===== config.mk =====
export PLATFORM = ihp-sg13g2
export DESIGN_NAME = pulse_tx
export DESIGN_NICKNAME = d
export VERILOG_FILES = /design/src/rtl/pulse_tx.sv
export SDC_FILE = /design/constraint.sdc
export NUM_CORES = 1
export LEC_CHECK = 0
export BUFFER_PORTS_ARGS = -buffer_cell sg13g2_buf_4
export CAP_MARGIN = 20
export CORE_AREA = 18 18 81 84
export CTS_CLUSTER_DIAMETER = 100
export DETAILED_ROUTE_END_ITERATION = 8
export DIE_AREA = 0 0 99 102
export PLACE_DENSITY = 0.78
export SETUP_SLACK_MARGIN = 0.3
export SYNTH_ARGS = -nofsm -noshare
export SYNTH_HDL_FRONTEND = slang
export SYNTH_SLANG_ARGS = --single-unit

===== constraint.sdc =====
create_clock -name clock -period 1.3 [get_ports clock]
set_clock_uncertainty 0.2 [all_clocks]
set_input_delay 0.195 -clock clock [delete_from_list [all_inputs] [get_ports clock]]
set_output_delay 0.195 -clock clock [all_outputs]
set_load 0.01 [all_outputs]

===== src/rtl/pulse_tx.sv =====
// Pulse-width serial transmitter: each bit is a low space whose width encodes the bit,
// followed by a fixed-width high mark. LSB first, 8 bits per frame, all outputs registered.
module pulse_tx #(
    parameter int unsigned T1 = 3,
    parameter int unsigned T0 = 11,
    parameter int unsigned TM = 4
) (
    input  logic       clock,
    input  logic       reset,
    input  logic [7:0] byte_in,
    input  logic       dav,
    output logic       rfd,
    output logic       txd,
    output logic       done
);

    // Receiver decodes space <8 as 1 and >=8 as 0; mark must fit the 4-bit counter.
    if (T1 == 0 || T1 > 6) begin : g_bad_t1
        $error("pulse_tx: T1 must be in 1..6");
    end
    if (T0 < 9 || T0 > 14) begin : g_bad_t0
        $error("pulse_tx: T0 must be in 9..14");
    end
    if (TM < 3 || TM > 16) begin : g_bad_tm
        $error("pulse_tx: TM must be in 3..16");
    end

    localparam logic [3:0] W1     = 4'(T1 - 1);
    localparam logic [3:0] W0     = 4'(T0 - 1);
    localparam logic [3:0] WM     = 4'(TM - 1);
    // The final mark is one clock short: the IDLE cycle that follows supplies its last clock,
    // so back-to-back frames see exactly TM mark clocks between them.
    localparam logic [3:0] WMLAST = 4'(TM - 2);

    typedef enum logic [1:0] {
        StIdle,
        StSpace,
        StMark
    } state_e;

    state_e     state_q, state_d;
    logic [3:0] cnt_q, cnt_d;
    logic [2:0] idx_q, idx_d;
    logic [7:0] shift_q, shift_d;
    logic       done_d;

    always_comb begin
        state_d = state_q;
        cnt_d   = cnt_q;
        idx_d   = idx_q;
        shift_d = shift_q;
        done_d  = 1'b0;
        unique case (state_q)
            StIdle: begin
                if (dav && rfd) begin
                    state_d = StSpace;
                    shift_d = byte_in;
                    idx_d   = 3'd0;
                    cnt_d   = byte_in[0] ? W1 : W0;
                end
            end
            StSpace: begin
                if (cnt_q == 4'd0) begin
                    state_d = StMark;
                    cnt_d   = (idx_q == 3'd7) ? WMLAST : WM;
                end else begin
                    cnt_d = cnt_q - 4'd1;
                end
            end
            StMark: begin
                if (cnt_q != 4'd0) begin
                    cnt_d = cnt_q - 4'd1;
                end else if (idx_q == 3'd7) begin
                    state_d = StIdle;
                    done_d  = 1'b1;
                end else begin
                    state_d = StSpace;
                    shift_d = {1'b0, shift_q[7:1]};
                    idx_d   = idx_q + 3'd1;
                    cnt_d   = shift_q[1] ? W1 : W0;
                end
            end
            default: state_d = StIdle;
        endcase
    end

    always_ff @(posedge clock) begin
        if (reset) begin
            state_q <= StIdle;
            cnt_q   <= 4'd0;
            idx_q   <= 3'd0;
            shift_q <= 8'd0;
            txd     <= 1'b1;
            rfd     <= 1'b1;
            done    <= 1'b0;
        end else begin
            state_q <= state_d;
            cnt_q   <= cnt_d;
            idx_q   <= idx_d;
            shift_q <= shift_d;
            txd     <= (state_d != StSpace);
            rfd     <= (state_d == StIdle);
            done    <= done_d;
        end
    end

endmodule


===== ihp-sg13g2_excerpts/config.mk =====
# Some lines of ihp-sg13g2/config.mk
# The design's config.mk overrides what is set with ?=.
export DONT_USE_CELLS += \
sg13g2_lgcp_1 \
sg13g2_sighold \
sg13g2_slgcp_1 \
sg13g2_dfrbp_2
export IO_PLACER_V ?= Metal2
export IO_PLACER_H ?= Metal3
export MIN_ROUTING_LAYER    ?= Metal2
export MAX_ROUTING_LAYER    ?= Metal5

===== ihp-sg13g2_excerpts/tech.lef =====
# Some lines of ihp-sg13g2/lef/sg13g2_tech.lef
LAYER Metal1
  TYPE ROUTING ;
  DIRECTION HORIZONTAL ;
  PITCH 0.42 ;
  WIDTH 0.16 ;
END Metal1
LAYER Metal2
  TYPE ROUTING ;
  DIRECTION VERTICAL ;
  PITCH 0.48 ;
  WIDTH 0.20 ;
END Metal2
LAYER Metal3
  TYPE ROUTING ;
  DIRECTION HORIZONTAL ;
  PITCH 0.42 ;
  WIDTH 0.20 ;
END Metal3
LAYER Metal4
  TYPE ROUTING ;
  DIRECTION VERTICAL ;
  PITCH 0.48 ;
  WIDTH 0.20 ;
END Metal4
LAYER Metal5
  TYPE ROUTING ;
  DIRECTION HORIZONTAL ;
  PITCH 0.42 ;
  WIDTH 0.20 ;
END Metal5
# Some lines of ihp-sg13g2/lef/sg13g2_stdcell.lef
SITE CoreSite
  CLASS CORE ;
  SIZE 0.48 BY 3.78 ;
END CoreSite

===== ihp-sg13g2_excerpts/setRC.tcl =====
# Some lines of ihp-sg13g2/setRC.tcl
# kohm/um and pF/um, for estimates until the routed wires are extracted.
set_layer_rc -layer Metal2 -resistance 2.53519E-03 -capacitance 1.69121E-04
set_layer_rc -layer Metal3 -resistance 1.54329E-03 -capacitance 1.82832E-04
set_layer_rc -layer Metal4 -resistance 6.31424E-04 -capacitance 1.66454E-04
set_layer_rc -layer Metal5 -resistance 6.84051E-04 -capacitance 8.57431E-05
set_wire_rc -signal -resistance 2.07259E-03 -capacitance 1.73072E-04
set_wire_rc -clock -resistance 2.48603E-03 -capacitance 1.44812E-04

===== ihp-sg13g2_excerpts/cells.lib =====
/* Parts of the Liberty data used for synthesis and timing (excerpt, values as in the source).
   Cells: for some kinds of gate, the type with the most total area after synthesis of run 1. It
   also covers part of the worst setup path after synthesis of run 1. Some of that path's arcs have
   their delay table, with only the index points near the path's slews and loads. Where several
   tables fit an arc's edges, the slowest sets its delay; tables that set no delay on this path are
   left out. Other cells, attributes and tables are omitted. */
/* ihp-sg13g2/lib/sg13g2_stdcell_typ_1p20V_25C.lib */
library (sg13g2_stdcell_typ_1p20V_25C) {
  delay_model : table_lookup;
  capacitive_load_unit (1,pf);
  leakage_power_unit : "1pW";
  time_unit : "1ns";
  voltage_unit : "1V";
  nom_temperature : 25;
  nom_voltage : 1.2;
  operating_conditions (sg13g2_stdcell_typ_1p20V_25C) {
    process : 1;
    temperature : 25;
    voltage : 1.2;
  }
  lu_table_template (TIMING_DELAY_7x7ds1) {
    variable_1 : input_net_transition;
    variable_2 : total_output_net_capacitance;
  }
  cell (sg13g2_a21o_1) {
    area : 12.7008;
    pin (X) {
      direction : "output";
      function : "((A1*A2)+B1)";
      max_capacitance : 0.3;
      timing () {
        related_pin : "A1";
        timing_sense : positive_unate;
        timing_type : combinational;
        when : "!B1";
        cell_fall (TIMING_DELAY_7x7ds1) {
          index_1 ("0.0186, 0.0966");
          index_2 ("0.001, 0.0234");
          values ( \
            "0.0920313, 0.15567", \
            "0.121914, 0.18623" \
          );
        }
      }
    }
    pin (A1) {
      direction : "input";
      capacitance : 0.00271758;
      rise_capacitance : 0.00270998;
      fall_capacitance : 0.00272519;
    }
    pin (A2) {
      direction : "input";
      capacitance : 0.00280734;
      rise_capacitance : 0.00285139;
      fall_capacitance : 0.00276328;
    }
    pin (B1) {
      direction : "input";
      capacitance : 0.00263163;
      rise_capacitance : 0.00269596;
      fall_capacitance : 0.00256731;
    }
  }
  cell (sg13g2_a21oi_1) {
    area : 9.072;
    cell_leakage_power : 114.477;
    pin (Y) {
      direction : "output";
      function : "!((A1*A2)+B1)";
      max_capacitance : 0.3;
    }
    pin (A1) {
      direction : "input";
      capacitance : 0.00301392;
      rise_capacitance : 0.00298592;
      fall_capacitance : 0.00304192;
    }
    pin (A2) {
      direction : "input";
      capacitance : 0.00304949;
      rise_capacitance : 0.00309582;
      fall_capacitance : 0.00300316;
    }
    pin (B1) {
      direction : "input";
      capacitance : 0.00287829;
      rise_capacitance : 0.0029488;
      fall_capacitance : 0.00280779;
    }
  }
  cell (sg13g2_and2_1) {
    area : 9.072;
    pin (X) {
      direction : "output";
      function : "(A*B)";
      max_capacitance : 0.3;
      timing () {
        related_pin : "B";
        timing_sense : positive_unate;
        timing_type : combinational;
        cell_fall (TIMING_DELAY_7x7ds1) {
          index_1 ("0.0186, 0.0966");
          index_2 ("0.001, 0.0234");
          values ( \
            "0.0614448, 0.117965", \
            "0.0973659, 0.155017" \
          );
        }
      }
    }
    pin (A) {
      direction : "input";
      capacitance : 0.00254256;
      rise_capacitance : 0.00254437;
      fall_capacitance : 0.00254074;
    }
    pin (B) {
      direction : "input";
      capacitance : 0.00253612;
      rise_capacitance : 0.0025895;
      fall_capacitance : 0.00248274;
    }
  }
  cell (sg13g2_buf_4) {
    area : 14.5152;
    pin (X) {
      direction : "output";
      function : "A";
      max_capacitance : 1.2;
      timing () {
        related_pin : "A";
        timing_sense : positive_unate;
        timing_type : combinational;
        cell_fall (TIMING_DELAY_7x7ds1) {
          index_1 ("0.0186, 0.0966, 0.174");
          index_2 ("0.001, 0.0936");
          values ( \
            "0.0624446, 0.126646", \
            "0.0998451, 0.165055", \
            "0.124525, 0.191821" \
          );
        }
      }
    }
    pin (A) {
      direction : "input";
      capacitance : 0.00370215;
      rise_capacitance : 0.0038592;
      fall_capacitance : 0.00354511;
    }
  }
  cell (sg13g2_dfrbpq_1) {
    area : 48.9888;
    cell_leakage_power : 510.516;
    pin (Q) {
      direction : "output";
      function : "IQ";
      max_capacitance : 0.3;
      timing () {
        related_pin : "CLK";
        timing_sense : non_unate;
        timing_type : rising_edge;
        cell_fall (TIMING_DELAY_7x7ds1) {
          index_1 ("0.0186, 0.0966, 0.174");
          index_2 ("0.001, 0.0234, 0.039, 0.0648");
          values ( \
            "0.154285, 0.209118, 0.243731, 0.300859", \
            "0.191894, 0.246853, 0.281603, 0.338701", \
            "0.217177, 0.272107, 0.306819, 0.363899" \
          );
        }
      }
    }
    pin (CLK) {
      direction : "input";
      capacitance : 0.00276968;
      rise_capacitance : 0.00296935;
      fall_capacitance : 0.00253673;
    }
    pin (D) {
      direction : "input";
      capacitance : 0.00141962;
      rise_capacitance : 0.00140953;
      fall_capacitance : 0.00142972;
    }
    pin (RESET_B) {
      direction : "input";
      capacitance : 0.00508666;
      rise_capacitance : 0.00509659;
      fall_capacitance : 0.00507838;
    }
    ff (IQ,IQN) {
      clear : "RESET_B'";
      clocked_on : "CLK";
      next_state : "D";
    }
  }
  cell (sg13g2_mux2_1) {
    area : 18.144;
    cell_leakage_power : 246.339;
    pin (X) {
      direction : "output";
      function : "(!S*A0)+(S*A1)";
      max_capacitance : 0.3;
    }
    pin (A0) {
      direction : "input";
      capacitance : 0.00278055;
      rise_capacitance : 0.00282301;
      fall_capacitance : 0.00273808;
    }
    pin (A1) {
      direction : "input";
      capacitance : 0.00288461;
      rise_capacitance : 0.0029269;
      fall_capacitance : 0.00284232;
    }
    pin (S) {
      direction : "input";
      capacitance : 0.00505031;
      rise_capacitance : 0.00509659;
      fall_capacitance : 0.00500403;
    }
  }
  cell (sg13g2_nand3_1) {
    area : 9.072;
    pin (Y) {
      direction : "output";
      function : "!(A*B*C)";
      max_capacitance : 0.3;
      timing () {
        related_pin : "C";
        timing_sense : negative_unate;
        timing_type : combinational;
        cell_fall (TIMING_DELAY_7x7ds1) {
          index_1 ("0.174, 0.3294");
          index_2 ("0.001, 0.0234");
          values ( \
            "0.099889, 0.250183", \
            "0.123249, 0.295429" \
          );
        }
      }
    }
    pin (A) {
      direction : "input";
      capacitance : 0.00287977;
      rise_capacitance : 0.00291574;
      fall_capacitance : 0.0028438;
    }
    pin (B) {
      direction : "input";
      capacitance : 0.00300949;
      rise_capacitance : 0.00311491;
      fall_capacitance : 0.00290407;
    }
    pin (C) {
      direction : "input";
      capacitance : 0.00297917;
      rise_capacitance : 0.00310025;
      fall_capacitance : 0.00285809;
    }
  }
  cell (sg13g2_nand4_1) {
    area : 10.8864;
    cell_leakage_power : 91.5718;
    pin (Y) {
      direction : "output";
      function : "!(A*B*C*D)";
      max_capacitance : 0.3;
    }
    pin (A) {
      direction : "input";
      capacitance : 0.00287103;
      rise_capacitance : 0.00290247;
      fall_capacitance : 0.00283958;
    }
    pin (B) {
      direction : "input";
      capacitance : 0.00301034;
      rise_capacitance : 0.00310698;
      fall_capacitance : 0.00291369;
    }
    pin (C) {
      direction : "input";
      capacitance : 0.00302907;
      rise_capacitance : 0.00313842;
      fall_capacitance : 0.00291972;
    }
    pin (D) {
      direction : "input";
      capacitance : 0.00299934;
      rise_capacitance : 0.00312127;
      fall_capacitance : 0.00287742;
    }
  }
  cell (sg13g2_nor4_2) {
    area : 21.7728;
    pin (Y) {
      direction : "output";
      function : "!(A+B+C+D)";
      max_capacitance : 0.6;
      timing () {
        related_pin : "B";
        timing_sense : negative_unate;
        timing_type : combinational;
        cell_rise (TIMING_DELAY_7x7ds1) {
          index_1 ("0.0186, 0.0966");
          index_2 ("0.001, 0.0468, 0.078");
          values ( \
            "0.106402, 0.381209, 0.565723", \
            "0.131772, 0.407908, 0.592791" \
          );
        }
      }
    }
    pin (A) {
      direction : "input";
      capacitance : 0.00575888;
      rise_capacitance : 0.00569235;
      fall_capacitance : 0.0058254;
    }
    pin (B) {
      direction : "input";
      capacitance : 0.00571716;
      rise_capacitance : 0.00569981;
      fall_capacitance : 0.0057345;
    }
    pin (C) {
      direction : "input";
      capacitance : 0.00567206;
      rise_capacitance : 0.00570015;
      fall_capacitance : 0.00564397;
    }
    pin (D) {
      direction : "input";
      capacitance : 0.00553397;
      rise_capacitance : 0.00571868;
      fall_capacitance : 0.00534926;
    }
  }
  cell (sg13g2_o21ai_1) {
    area : 9.072;
    cell_leakage_power : 126.64;
    pin (Y) {
      direction : "output";
      function : "!((A1+A2)*B1)";
      max_capacitance : 0.3;
    }
    pin (A1) {
      direction : "input";
      capacitance : 0.00337155;
      rise_capacitance : 0.00346418;
      fall_capacitance : 0.00327892;
    }
    pin (A2) {
      direction : "input";
      capacitance : 0.0033406;
      rise_capacitance : 0.00352754;
      fall_capacitance : 0.00315366;
    }
    pin (B1) {
      direction : "input";
      capacitance : 0.00320963;
      rise_capacitance : 0.00329962;
      fall_capacitance : 0.00311964;
    }
  }
}

== Yosys cells after proc, flatten, opt, wreduce, memory -nomap -nowiden ==
Index checks and enable logic that the tools add are counted.

* Flip-flop bits (word level): 20
* Input port bits: 11
* Output and inout bits: 3
* Logic and storage cells: 50

* Add/sub/neg operators: 2
* Equal/unequal tests: 8
* Muxes and demuxes: 22
* Bitwise gates (word level): 1
* Reductions and logical operators: 10

{| class="wikitable"
|+ Operator list
! cell !! number
|-
| $mux 4 || 6
|-
| $mux 8 || 3
|-
| $pmux 8 s2 || 1
|-
| $pmux 4 s3 || 1
|-
| $mux 3 || 3
|-
| $mux 2 || 3
|-
| $ne 2x2->1 const B || 3
|-
| $pmux 2 s3 || 1
|-
| $pmux 3 s2 || 1
|-
| $logic_not 2->1 || 2
|-
| $logic_not 4->1 || 1
|-
| $reduce_and 4->1 || 1
|-
| $reduce_bool 4->1 || 1
|-
| $sub 4x1->4 const B || 1
|-
| $add 3x1->3 const B || 1
|-
| $eq 3x3->1 const B || 1
|-
| $mux 1 || 3
|-
| $ne 3x3->1 const B || 1
|-
| $reduce_and 3->1 || 1
|-
| $reduce_bool 3->1 || 1
|-
| $reduce_or 3->1 || 1
|-
| $eq 2x1->1 const B || 1
|-
| $eq 2x2->1 const B || 1
|-
| $ne 2x1->1 const B || 1
|-
| other kinds (3) || 3
|}

== Longest topological paths before layout ==
Gate-level depths: netlist of run 1.

* Depth after elaboration: 5
* Depth in mapped cells: 6

== Worst setup path before layout of run 1 ==
No wires, ideal clock.

* Path kind: register -> register
* Start: reg cnt_q[0]
* End: reg txd
* Setup time: 119 ps
* Data arrival time: 969 ps
* Data required time: 981 ps
* Setup slack: 12 ps
* Cell stages (with the launch flop): 7
* Buffers on the path: 2
* Period minus slack after synthesis: 1288 ps
* Cells stage by stage: dfrbpq_1 > nor4_2 > nand3_1 > buf_4 > and2_1 > buf_4 > a21o_1

* Cells in the longest elaborated chain, start to end: 4
* Elaborated cells between the ends (all ways): 6
* Classes of those cells: eq/ne: 1; mux: 3; reduce/logical: 2

{| class="wikitable"
|+ Ends and longest elaborated chain
! item !! line !! text
|-
| start, declared || 42 || <nowiki>logic [3:0] cnt_q, cnt_d;</nowiki>
|-
| start signal, assigned || 98 || <nowiki>cnt_q <= cnt_d;</nowiki>
|-
| $reduce_bool 4->1 or $logic_not 4->1 (tied branches) || 71, 63 ||
|-
| $mux 2 (on tied branches) || 71, 63 ||
|-
| $pmux 2 s3 * || 53 || <nowiki>unique case (state_q)</nowiki>
|-
| $ne 2x1->1 * || 101 || <nowiki>txd <= (state_d != StSpace);</nowiki>
|-
| end signal, assigned || 101 ||
|-
| end, declared || 13 || <nowiki>output logic txd,</nowiki>
|}

Mark *: on every way between the ends. The rest lies on a longest branch, timed or not.
A chain may end at the register's enable or synchronous reset.

== Final worst setup path of run 1 ==
* Start: reg cnt_q[3]
* End: reg idx_q[2]

* Cells in the longest elaborated chain, start to end: 3

{| class="wikitable"
|+ Ends and longest elaborated chain
! item !! line !! text
|-
| $reduce_bool 4->1 || 71 || <nowiki>if (cnt_q != 4'd0) begin</nowiki>
|-
| $ne 2x2->1 (no source line) || -- ||
|-
| $reduce_and 4->1 (no source line) || -- ||
|-
| end signal, assigned || 99 || <nowiki>idx_q <= idx_d;</nowiki>
|-
| end, declared || 43 || <nowiki>logic [2:0] idx_q, idx_d;</nowiki>
|}

No other way between the ends.

== Use of the excerpt's cells after synthesis of run 1 ==
{| class="wikitable"
|+ Cells by type
! cell type !! number !! total area (um^2)
|-
| dfrbpq_1 || 19 || 930.8
|-
| mux2_1 || 6 || 108.9
|-
| nand4_1 || 9 || 98.0
|-
| nand3_1 || 9 || 81.6
|-
| o21ai_1 || 9 || 81.6
|-
| a21oi_1 || 8 || 72.6
|-
| buf_4 || 2 || 29.0
|-
| and2_1 || 3 || 27.2
|-
| nor4_2 || 1 || 21.8
|-
| a21o_1 || 1 || 12.7
|-
| types not in the excerpt (16) || 49 || 433.6
|-
| all cells || 116 || 1897.9
|}

== Slew, load and delay along the worst setup path after synthesis of run 1 ==
No wires, ideal clock.

* Path kind: register -> register
* Launch clock arrival: 0.0000 ns

{| class="wikitable"
|+ Arc by arc
! cell type !! arc !! transitions !! input transition (ns) !! output load (pF) !! cell delay (ns)
|-
| dfrbpq_1 || CLK->Q || rise->fall || 0.0000 || 0.0250 || 0.2038
|-
| nor4_2 || B->Y || fall->rise || 0.0836 || 0.0245 || 0.2690
|-
| nand3_1 || C->Y || rise->fall || 0.2645 || 0.0036 || 0.1320
|-
| buf_4 || A->X || fall->fall || 0.0759 || 0.0255 || 0.1071
|-
| and2_1 || B->X || fall->fall || 0.0359 || 0.0036 || 0.0758
|-
| buf_4 || A->X || fall->fall || 0.0233 || 0.0254 || 0.0816
|-
| a21o_1 || A1->X || fall->fall || 0.0343 || 0.0014 || 0.0993
|}

* Data arrival time: 0.9687 ns
* Data required time: 0.9808 ns
* Setup slack: 0.0121 ns

==> flow_summary.json, run 1 <==
{
  "start_util_pct": 47.3,
  "slew_viol_final": 0,
  "period_share_pct": 90.2,
  "rows": 17,
  "min_period_ns": 1.17,
  "synth.most_common_cell": "dfrbpq_1",
  "antenna_left": 0,
  "cts-root-buf": "buf_2",
  "cts_max_level": 2,
  "grt_overflow": 0,
  "ir_drop_mv": 4.16,
  "tap_cells": 0,
  "place_congestion": 0.471,
  "drive_gt1_share_pct": 26.8,
  "grt_util_all_layers_pct": 5.87,
  "syn_area_mm2": 0.00190,
  "grt_pass1_vias": 1031,
  "fmax_ghz": 0.853,
  "synth.ff_latch_count": 19,
  "worstPathMaxFanout": 6,
  "start_kind": "flop",
  "path_class": "flop to flop",
  "dr.pass1.iters": 4,
  "crit_required_ns": 1.17,
  "rsz0062_at_grt": "yes",
  "critical_path.max_stage_delay_ns": 0.21,
  "ctsLongestPathBuffers": 2,
  "cts_tree": "done",
  "dieArea_mm2": 0.0101,
  "synth_comb_area_leader": "simple AND/OR/NAND/NOR gates",
  "muxShareOfSynthArea_pct": 5.74,
  "critPathTopFamily": "simple AND/OR/NAND/NOR gates",
  "drv_cap": 0,
  "synthSimpleGateAreaFrac_pct": 29.3,
  "synthDistinctLibCells": 26,
  "worst_setup_path_end_kind": "flop",
  "synth-xor-area-share_pct": 0.765,
  "dp_hpwl_mm": 2.42,
  "metal4_wirelength_um": 350,
  "status": "finished clean",
  "dieHeight_um": 102,
  "synth_compound_area_share_pct": 10.3,
  "crit_chain": "nor4_2 > buf_2 > nand4_1 > nor2b_1 > nor3_1",
  "synth_common_cells": "dfrbpq_1, nand2_1, nand3_1, nand4_1, o21ai_1",
  "core_mm2": 0.00401,
  "metal2_length_mm": 2.12,
  "antenna_found_initial": 0,
  "synth_top_cell_area_share_pct": 49.0,
  "clk-insertion-delay-late_ns": 0.20,
  "p_leak_nw": 104,
  "finalSetupTns_ns": 0,
  "critical_path_buf_inv_count": 1,
  "max-slew-margin-rel_pct": 92.2,
  "fp.dieW_um": 99,
  "avgSynthCellArea_um2": 16.4,
  "avgRoutedWirePerCell_um": 21.5,
  "drt-total-wl_mm": 3.93,
  "slowest_stage": "dfrbpq_2",
  "wl_metal3_mm": 1.46,
  "clock-sinks": 19,
  "drv_fanout": 0,
  "vias": 1063,
  "finalSetupViolCount": 0,
  "num_io_pins": 14,
  "diodes": 0,
  "ys_warn_count": 1,
  "vias_per_cell": 5.81,
  "port_buffers": 13,
  "hold_violations": 0,
  "finalPower_mw": 1.65,
  "route.detailed.drc": 0,
  "synthCells": 116,
  "clk_pin_slew_ns": 0.06,
  "worstPathArrival_ns": 1.05,
  "power.density_mw_per_mm2": 645,
  "area_growth_pct": 35.1,
  "ys_seq_area_share_pct": 49.0,
  "hold_ws_ns": 0.0749,
  "drtIter0Drc": 132,
  "filler_cell_count": 207,
  "numCtsBuffers": 5,
  "synthFlopType": "dfrbpq_1",
  "synthTopCellsByArea": "dfrbpq_1, mux2_1, nand4_1",
  "hold_class": "primary input to flop",
  "grt_start_max_net_pins": 9,
  "grt_pass1_wl_mm": 6.29,
  "nets": 193,
  "worstMarginPinSlew_ns": 0.196,
  "synth_top_cell_by_area": "dfrbpq_1"
}
-- sequential cells by signal (all words and copies together) (netlist names) --
register	flops
state_q	2
done	1
cnt_q	4
shift_q	7
idx_q	3
txd	1
rfd	1
-- per-stage QoR --
step / utilization [%] / worst slack, ns / instances / instance area (µm²)
floorplan: - / 0.0528 / 134 / 2050
global placement: 55.8 / 0.103 / 150 / 2240
detailed placement: 55.8 / 0.111 / 150 / 2240
CTS: 62.1 / 0.156 / 177 / 2490
global route: 63.9 / 0.0541 / 183 / 2560
finish: 63.9 / 0.127 / 183 / 2560
-- report_power, final --
part / switching [mW] / total (mW) / internal, mW
registers: 0.0461 / 0.946 / 0.900
clock network: 0.133 / 0.229 / 0.0959
logic: 0.248 / 0.480 / 0.231
-- layout by cell type (no fill, tap or decap) --
cell           netlist  layout
nand3b_1             2       2
dlygate4sd3_1        0       2
nor4_2               1       1
a21oi_2              0       2
buf_4                2      14
and4_1               1       1
xor2_1               1       1
or3_2                1       1
nand3_1              9       9
nor3_1               5       4
nor2b_2              1       1
or4_1                1       1
nor3_2               0       1
a221oi_1             2       2
o21ai_1              9       9
dfrbpq_1            19      11
nor2_2               0       1
nand2b_1             1       1
nand2_1             13      10
a21oi_1              8       6
a21o_1               1       1
buf_1                4      23
dfrbpq_2             0       8
tiehi                1      19
buf_2                0      15
nand2_2              1       4
and2_2               0       1
and2_1               3       2
nor2_1               3       2
mux2_1               6       6
nand4_1              9       9
nor2b_1              7       7
inv_1                5       6
-- worst min-delay path, cell delays in order --
cell and delay (ns):
buf_4 0.06, mux2_1 0.10, nand2_1 0.04, o21ai_1 0.05
-- metal layers --
metal | GRT usage [%] | part of all wire [%] | up-vias
Metal1 | - | - | 543
Metal5 | 0 | 0 | -
Metal3 | 7.69 | 37 | 63
Metal2 | 15.9 | 54 | 457
Metal4 | 0.846 | 8.9 | 0
-- timing repair --
action	CTS	global route
cloned	0	0
pin swaps	16	6
hold buffers	2	0
hold endpoints to repair	4	0
setup buffers	17	6
gates resized for setup	11	8
setup endpoints to repair	19	19
-- path summary, 6_finish.rpt --
path / from / endpoint / slack (ns) / depth (start not counted)
worst min register to register: shift_q[4] / shift_q[4] / 0.10 / 2
worst min-delay path: byte_in[4] / shift_q[4] / 0.07 / 4
worst max-delay path: cnt_q[3] / idx_q[2] / 0.13 / 5
worst max register to register: cnt_q[3] / idx_q[2] / 0.13 / 5
-- logic make-up (layout without fill, tap and decap cells) --
family	Yosys count	after routing
AO/OA/AOI/OAI	20	20
XOR/XNOR	1	1
buffers and inverters	11	60
flip-flops	19	19
multiplexers	6	6
other	1	19
AND/OR/NAND/NOR	58	58
-- layout make-up --
type	instances	area (µm²)	share of cell area, %
Sequential cell	19	945	36.9
Clock buffer	7	59.9	2.34
Timing Repair Buffer	47	479	18.7
Tie cell	19	138	5.38
Inverter	5	27.2	1.06
Clock inverter	1	5.44	0.212
Multi-Input combinational cell	85	909	35.5
Note: power is estimated with default switching activity, not from simulation.
==> run 2: changes to the inputs <==
Settings changed: REMOVE_ABC_BUFFERS set to 1.
==> run 2 against run 1 <==
Core utilization up 1.7 points. Critical path depth increased by 2. Flip-flop and latch count unchanged. Sequential share of layout area is 1.1 points lower. Count of clock-buffer cells in the layout is 2 lower. Cell count rose by 3.3%. Fmax down 4.5%. Combinational power increased by 14%. Critical endpoint is now cnt_q[3].
==> flow_summary.json, run 2 (same netlist as run 1, synthesis figures left out) <==
{
  "finalSetupViolCount": 0,
  "power.density_mw_per_mm2": 644,
  "worstSetupEndpoint": "cnt_q[3]",
  "hold_class": "primary input to flop",
  "critical_path_buf_inv_count": 3,
  "rows": 17,
  "tap_cells": 0,
  "wl_metal3_mm": 1.50,
  "clk-insertion-delay-late_ns": 0.19,
  "max-slew-margin-rel_pct": 92.5,
  "slowest_stage": "dfrbpq_2",
  "drv_cap": 0,
  "path_class": "flop to flop",
  "status": "finished clean",
  "largest_reg_flops": 7,
  "reg2reg_to": "cnt_q[3]",
  "crit_chain": "nor4_2 > buf_1 > a221oi_1 > buf_2 > buf_1 > o21ai_1 > nor2b_1",
  "vias_per_cell": 5.83,
  "drt-total-wl_mm": 3.86,
  "critical_path.max_stage_delay_ns": 0.20,
  "r2r_cells": 7,
  "antenna_left": 0,
  "area_growth_pct": 38.7,
  "vias": 1102,
  "drive_gt1_share_pct": 24.9,
  "critPathTopFamily": "buffers and inverters",
  "cp-startpoint": "cnt_q[1]",
  "largest_register": "shift_q",
  "min_period_ns": 1.23,
  "cp_num_cells": 7,
  "slew_viol_final": 0,
  "period_share_pct": 94.5,
  "start_util_pct": 47.3,
  "cts_max_level": 2,
  "fin_area_mm2": 0.00263,
  "dpl_cell_area_mm2": 0.00224,
  "dp_hpwl_mm": 2.47,
  "dr.pass1.iters": 4,
  "num_io_pins": 14,
  "grt_overflow": 0,
  "metal2_length_mm": 2.09,
  "core_mm2": 0.00401,
  "clock-sinks": 19,
  "numCtsBuffers": 5,
  "worstPathArrival_ns": 1.11,
  "hold_violations": 0,
  "r2r_setup_slack_ns": 0.07,
  "metal4_wirelength_um": 266,
  "dieHeight_um": 102,
  "cts_tree": "done",
  "grt_pass1_wl_mm": 6.31,
  "cts-root-buf": "buf_2",
  "fmax_ghz": 0.814,
  "fp.dieW_um": 99,
  "rsz0062_at_grt": "yes",
  "nets": 201,
  "grt_util_all_layers_pct": 5.73,
  "grt_pass1_vias": 1031,
  "crit_required_ns": 1.18,
  "start_kind": "flop",
  "route.detailed.drc": 0,
  "clk_pin_slew_ns": 0.06,
  "most-common-layout-cells": "buf_1, tiehi, buf_2",
  "p_leak_nw": 102,
  "worstPathMaxFanout": 4,
  "cpMostUsedCell": "buf_1",
  "port_buffers": 13,
  "dieArea_mm2": 0.0101,
  "ir_drop_mv": 4.22,
  "antenna_found_initial": 0,
  "grt_start_max_net_pins": 9,
  "place_congestion": 0.492,
  "worst_setup_path_end_kind": "flop",
  "diodes": 0,
  "worstMarginPinSlew_ns": 0.187,
  "ctsLongestPathBuffers": 2,
  "drtIter0Drc": 105,
  "top_regs": "shift_q (7), cnt_q (4), idx_q (3)",
  "avgRoutedWirePerCell_um": 20.4,
  "layout_commonest_cell": "buf_1",
  "reg2reg_from": "cnt_q[1]",
  "hold_ws_ns": 0.0919,
  "drv_fanout": 0
}
## run 2: changes by cell type in the layout (fill, tap and decap cells not counted), moves of 2 or more
| cell | previous run | this run |
|---|---|---|
| nand2_2 | 4 | 2 |
| nand2_1 | 10 | 12 |
| buf_1 | 23 | 26 |
| buf_8 | 0 | 2 |
| dfrbpq_1 | 11 | 13 |
| dfrbpq_2 | 8 | 6 |
## run 2: repair_timing
action	4_1_cts	5_1_grt
resized for setup	17	4
hold endpoints to repair	4	1
pin swaps	18	3
setup endpoints to repair	19	19
hold buffers	2	1
setup buffers	22	7
## run 2: final cells by class
cell class                      count  area (µm²)
Tie cell                           19         138
Timing Repair Buffer               55         573
Multi-Input combinational cell     85         902
Sequential cell                    19         942
Inverter                            5        27.2
Clock buffer                        5        45.4
Clock inverter                      1        5.44
Fill cell                         200        1380
## run 2: worst min-delay path by stage
stage / start / to / slack (ns) / cells past startpoint
6_report: reset / state_q[0] / 0.09 / 3
4_1_cts: reset / cnt_q[1] / 0.003 / 3
5_1_grt: reset / rfd / 0.09 / 3
2_1_floorplan: reset / cnt_q[2] / 0.05 / 1
3_3_place_gp: shift_q[6] / shift_q[6] / 0.09 / 2
3_5_place_dp: shift_q[5] / shift_q[5] / 0.09 / 2
## run 2: per-layer routing
| metal | part of all wire [%] | GRT usage, % |
|---|---|---|
| Metal5 | 0 | 0 |
| Metal3 | 39 | 7.88 |
| Metal4 | 6.9 | 0.188 |
| Metal2 | 54 | 15.7 |
## run 2: report_power, final
part | switching (mW) | total (mW) | internal (mW)
Combinational | 0.265 | 0.549 | 0.285
Sequential | 0.0366 | 0.938 | 0.901
Clock | 0.128 | 0.207 | 0.0789
## run 2: through the flow
step | instances | setup WS (ns) | power [mW] | TNS, ns | utilization (%)
after CTS | 181 | 0.116 | 1.62 | 0 | 63.4
after floorplan | 128 | -0.114 | 1.17 | -0.770 | -
after global placement | 151 | 0.0768 | 1.28 | 0 | 55.9
after global routing | 189 | 0.000672 | 1.78 | 0 | 65.7
final | 189 | 0.0715 | 1.69 | 0 | 65.7
after detailed placement | 151 | 0.0533 | 1.29 | 0 | 55.9
## run 2: worst min-delay path, delay by kind of cell
| family | cells | cell delay (ns) |
|---|---|---|
| buf+inv | 2 | 0.21 |
| compound gates | 1 | 0.04 |
==> run 3: changes to the inputs <==
Settings changed: CTS_CLUSTER_SIZE set to 6, PLACE_DENSITY 0.78 to 0.73.
==> run 3 against run 2 <==
Critical path depth is 2 lower. Non-clock buffer count is 11 lower. Via count is 7.9% lower. Wire length is 4.1% lower. Cell count is 5.8% lower. Setup slack better by 0.034 ns. Clock power is 2% lower. Worst hold slack worse by 0.0014 ns. Count of clock-buffer cells in the layout stayed put. Global-route usage is 0.33 points lower. Combinational power is 6.2% lower. Highest routed layer unchanged.
==> flow_summary.json, run 3 (same netlist as run 1, synthesis figures left out) <==
{
  "largest_register": "shift_q",
  "numCtsBuffers": 5,
  "tap_cells": 0,
  "top_regs": "shift_q (7), cnt_q (4), idx_q (3)",
  "rsz0062_at_grt": "yes",
  "finalPower_mw": 1.66,
  "rows": 17,
  "fin_area_mm2": 0.00258,
  "grt_pass1_wl_mm": 5.88,
  "fp.dieW_um": 99,
  "ir_drop_mv": 4.19,
  "hold_violations": 0,
  "antenna_left": 0,
  "post-place-cells": 151,
  "final-instance-count-excl-fill": 178,
  "route.detailed.drc": 0,
  "cts_tree": "done",
  "final_core_util_pct": 64.3,
  "clk-insertion-delay-late_ns": 0.19,
  "period_share_pct": 91.9,
  "diodes": 0,
  "drive_gt1_share_pct": 28.1,
  "worst_setup_path_end_kind": "flop",
  "grt_overflow": 0,
  "largest_reg_flops": 7,
  "start_kind": "flop",
  "dp_hpwl_mm": 2.41,
  "dpl_cell_area_mm2": 0.00226,
  "p_leak_nw": 103,
  "layout_commonest_cell": "tiehi",
  "grt_pass1_vias": 999,
  "max-slew-margin-rel_pct": 91.8,
  "core_mm2": 0.00401,
  "dieHeight_um": 102,
  "power.density_mw_per_mm2": 643,
  "fmax_ghz": 0.837,
  "worstMarginPinSlew_ns": 0.205,
  "dieArea_mm2": 0.0101,
  "place_congestion": 0.456,
  "vias": 1015,
  "most-common-layout-cells": "tiehi, buf_4, buf_1",
  "ctsLongestPathBuffers": 2,
  "antenna_found_initial": 0,
  "crit_required_ns": 1.17,
  "nets": 190,
  "worstPathArrival_ns": 1.06,
  "dr.pass1.iters": 4,
  "clock-sinks": 19,
  "grt_util_all_layers_pct": 5.39,
  "vias_per_cell": 5.70,
  "min_period_ns": 1.19,
  "hold_class": "primary input to flop",
  "area_growth_pct": 35.8,
  "drt-total-wl_mm": 3.70,
  "slew_viol_final": 0,
  "drv_cap": 0,
  "drtIter0Drc": 96,
  "avgRoutedWirePerCell_um": 20.8,
  "num_io_pins": 14,
  "start_util_pct": 47.3,
  "cts_max_level": 2,
  "drv_fanout": 0,
  "path_class": "flop to flop",
  "port_buffers": 13,
  "clk_pin_slew_ns": 0.06,
  "status": "finished clean",
  "grt_start_max_net_pins": 9,
  "cts-root-buf": "buf_2",
  "worstPathMaxFanout": 5,
  "finalSetupViolCount": 0
}
## run 3: power by group
group | internal, mW | switching, mW
combinational | 0.265 | 0.249
sequential | 0.902 | 0.0378
clock | 0.0787 | 0.123
total | 1.25 | 0.411
## run 3: final cells by class
class / instances / area [µm²]
fillers: 214 / 1430
flip-flops and latches: 19 / 943
multi-input cells: 85 / 905
repair buffers: 44 / 512
tie cells: 19 / 138
clock buffers: 5 / 45.4
inverters: 5 / 27.2
clock inverters: 1 / 5.44
## run 3: final timing paths
check / startpoint / to / slack (ns) / cells past startpoint
hold / removal: byte_in[1] / shift_q[1] / 0.09 / 4
hold reg to reg: shift_q[3] / shift_q[3] / 0.11 / 2
setup / recovery: cnt_q[2] / idx_q[2] / 0.11 / 5
setup reg to reg: cnt_q[2] / idx_q[2] / 0.11 / 5
## run 3: metrics by stage
step	setup TNS, ns	setup WS [ns]	hold WS, ns
after floorplan	-0.770	-0.114	0.0477
after global placement	0	0.0780	0.0810
after detailed placement	0	0.0675	0.0839
after CTS	0	0.149	0.0794
after global routing	0	0.0241	0.0677
final	0	0.106	0.0905
## run 3: timing repair
| item | in CTS | in global routing |
|---|---|---|
| setup buffers | 12 | 7 |
| resized for setup | 17 | 9 |
| setup endpoints to repair | 19 | 19 |
| pin swaps | 14 | 14 |
| hold buffers | 2 | 0 |
| hold endpoints to repair | 5 | 0 |
## run 3: layer usage
layer	GRT usage [%]	routed length, µm
Metal2	14.3	2080
Metal3	7.54	1440
Metal4	0.423	187
Metal5	0	0
## run 3: worst max-delay path: stages, from the launching register on
cell and delay (ns):
dfrbpq_2 0.20, nor4_2 0.21, buf_2 0.17, nand4_1 0.11, nor2b_2 0.11, nor3_2 0.07
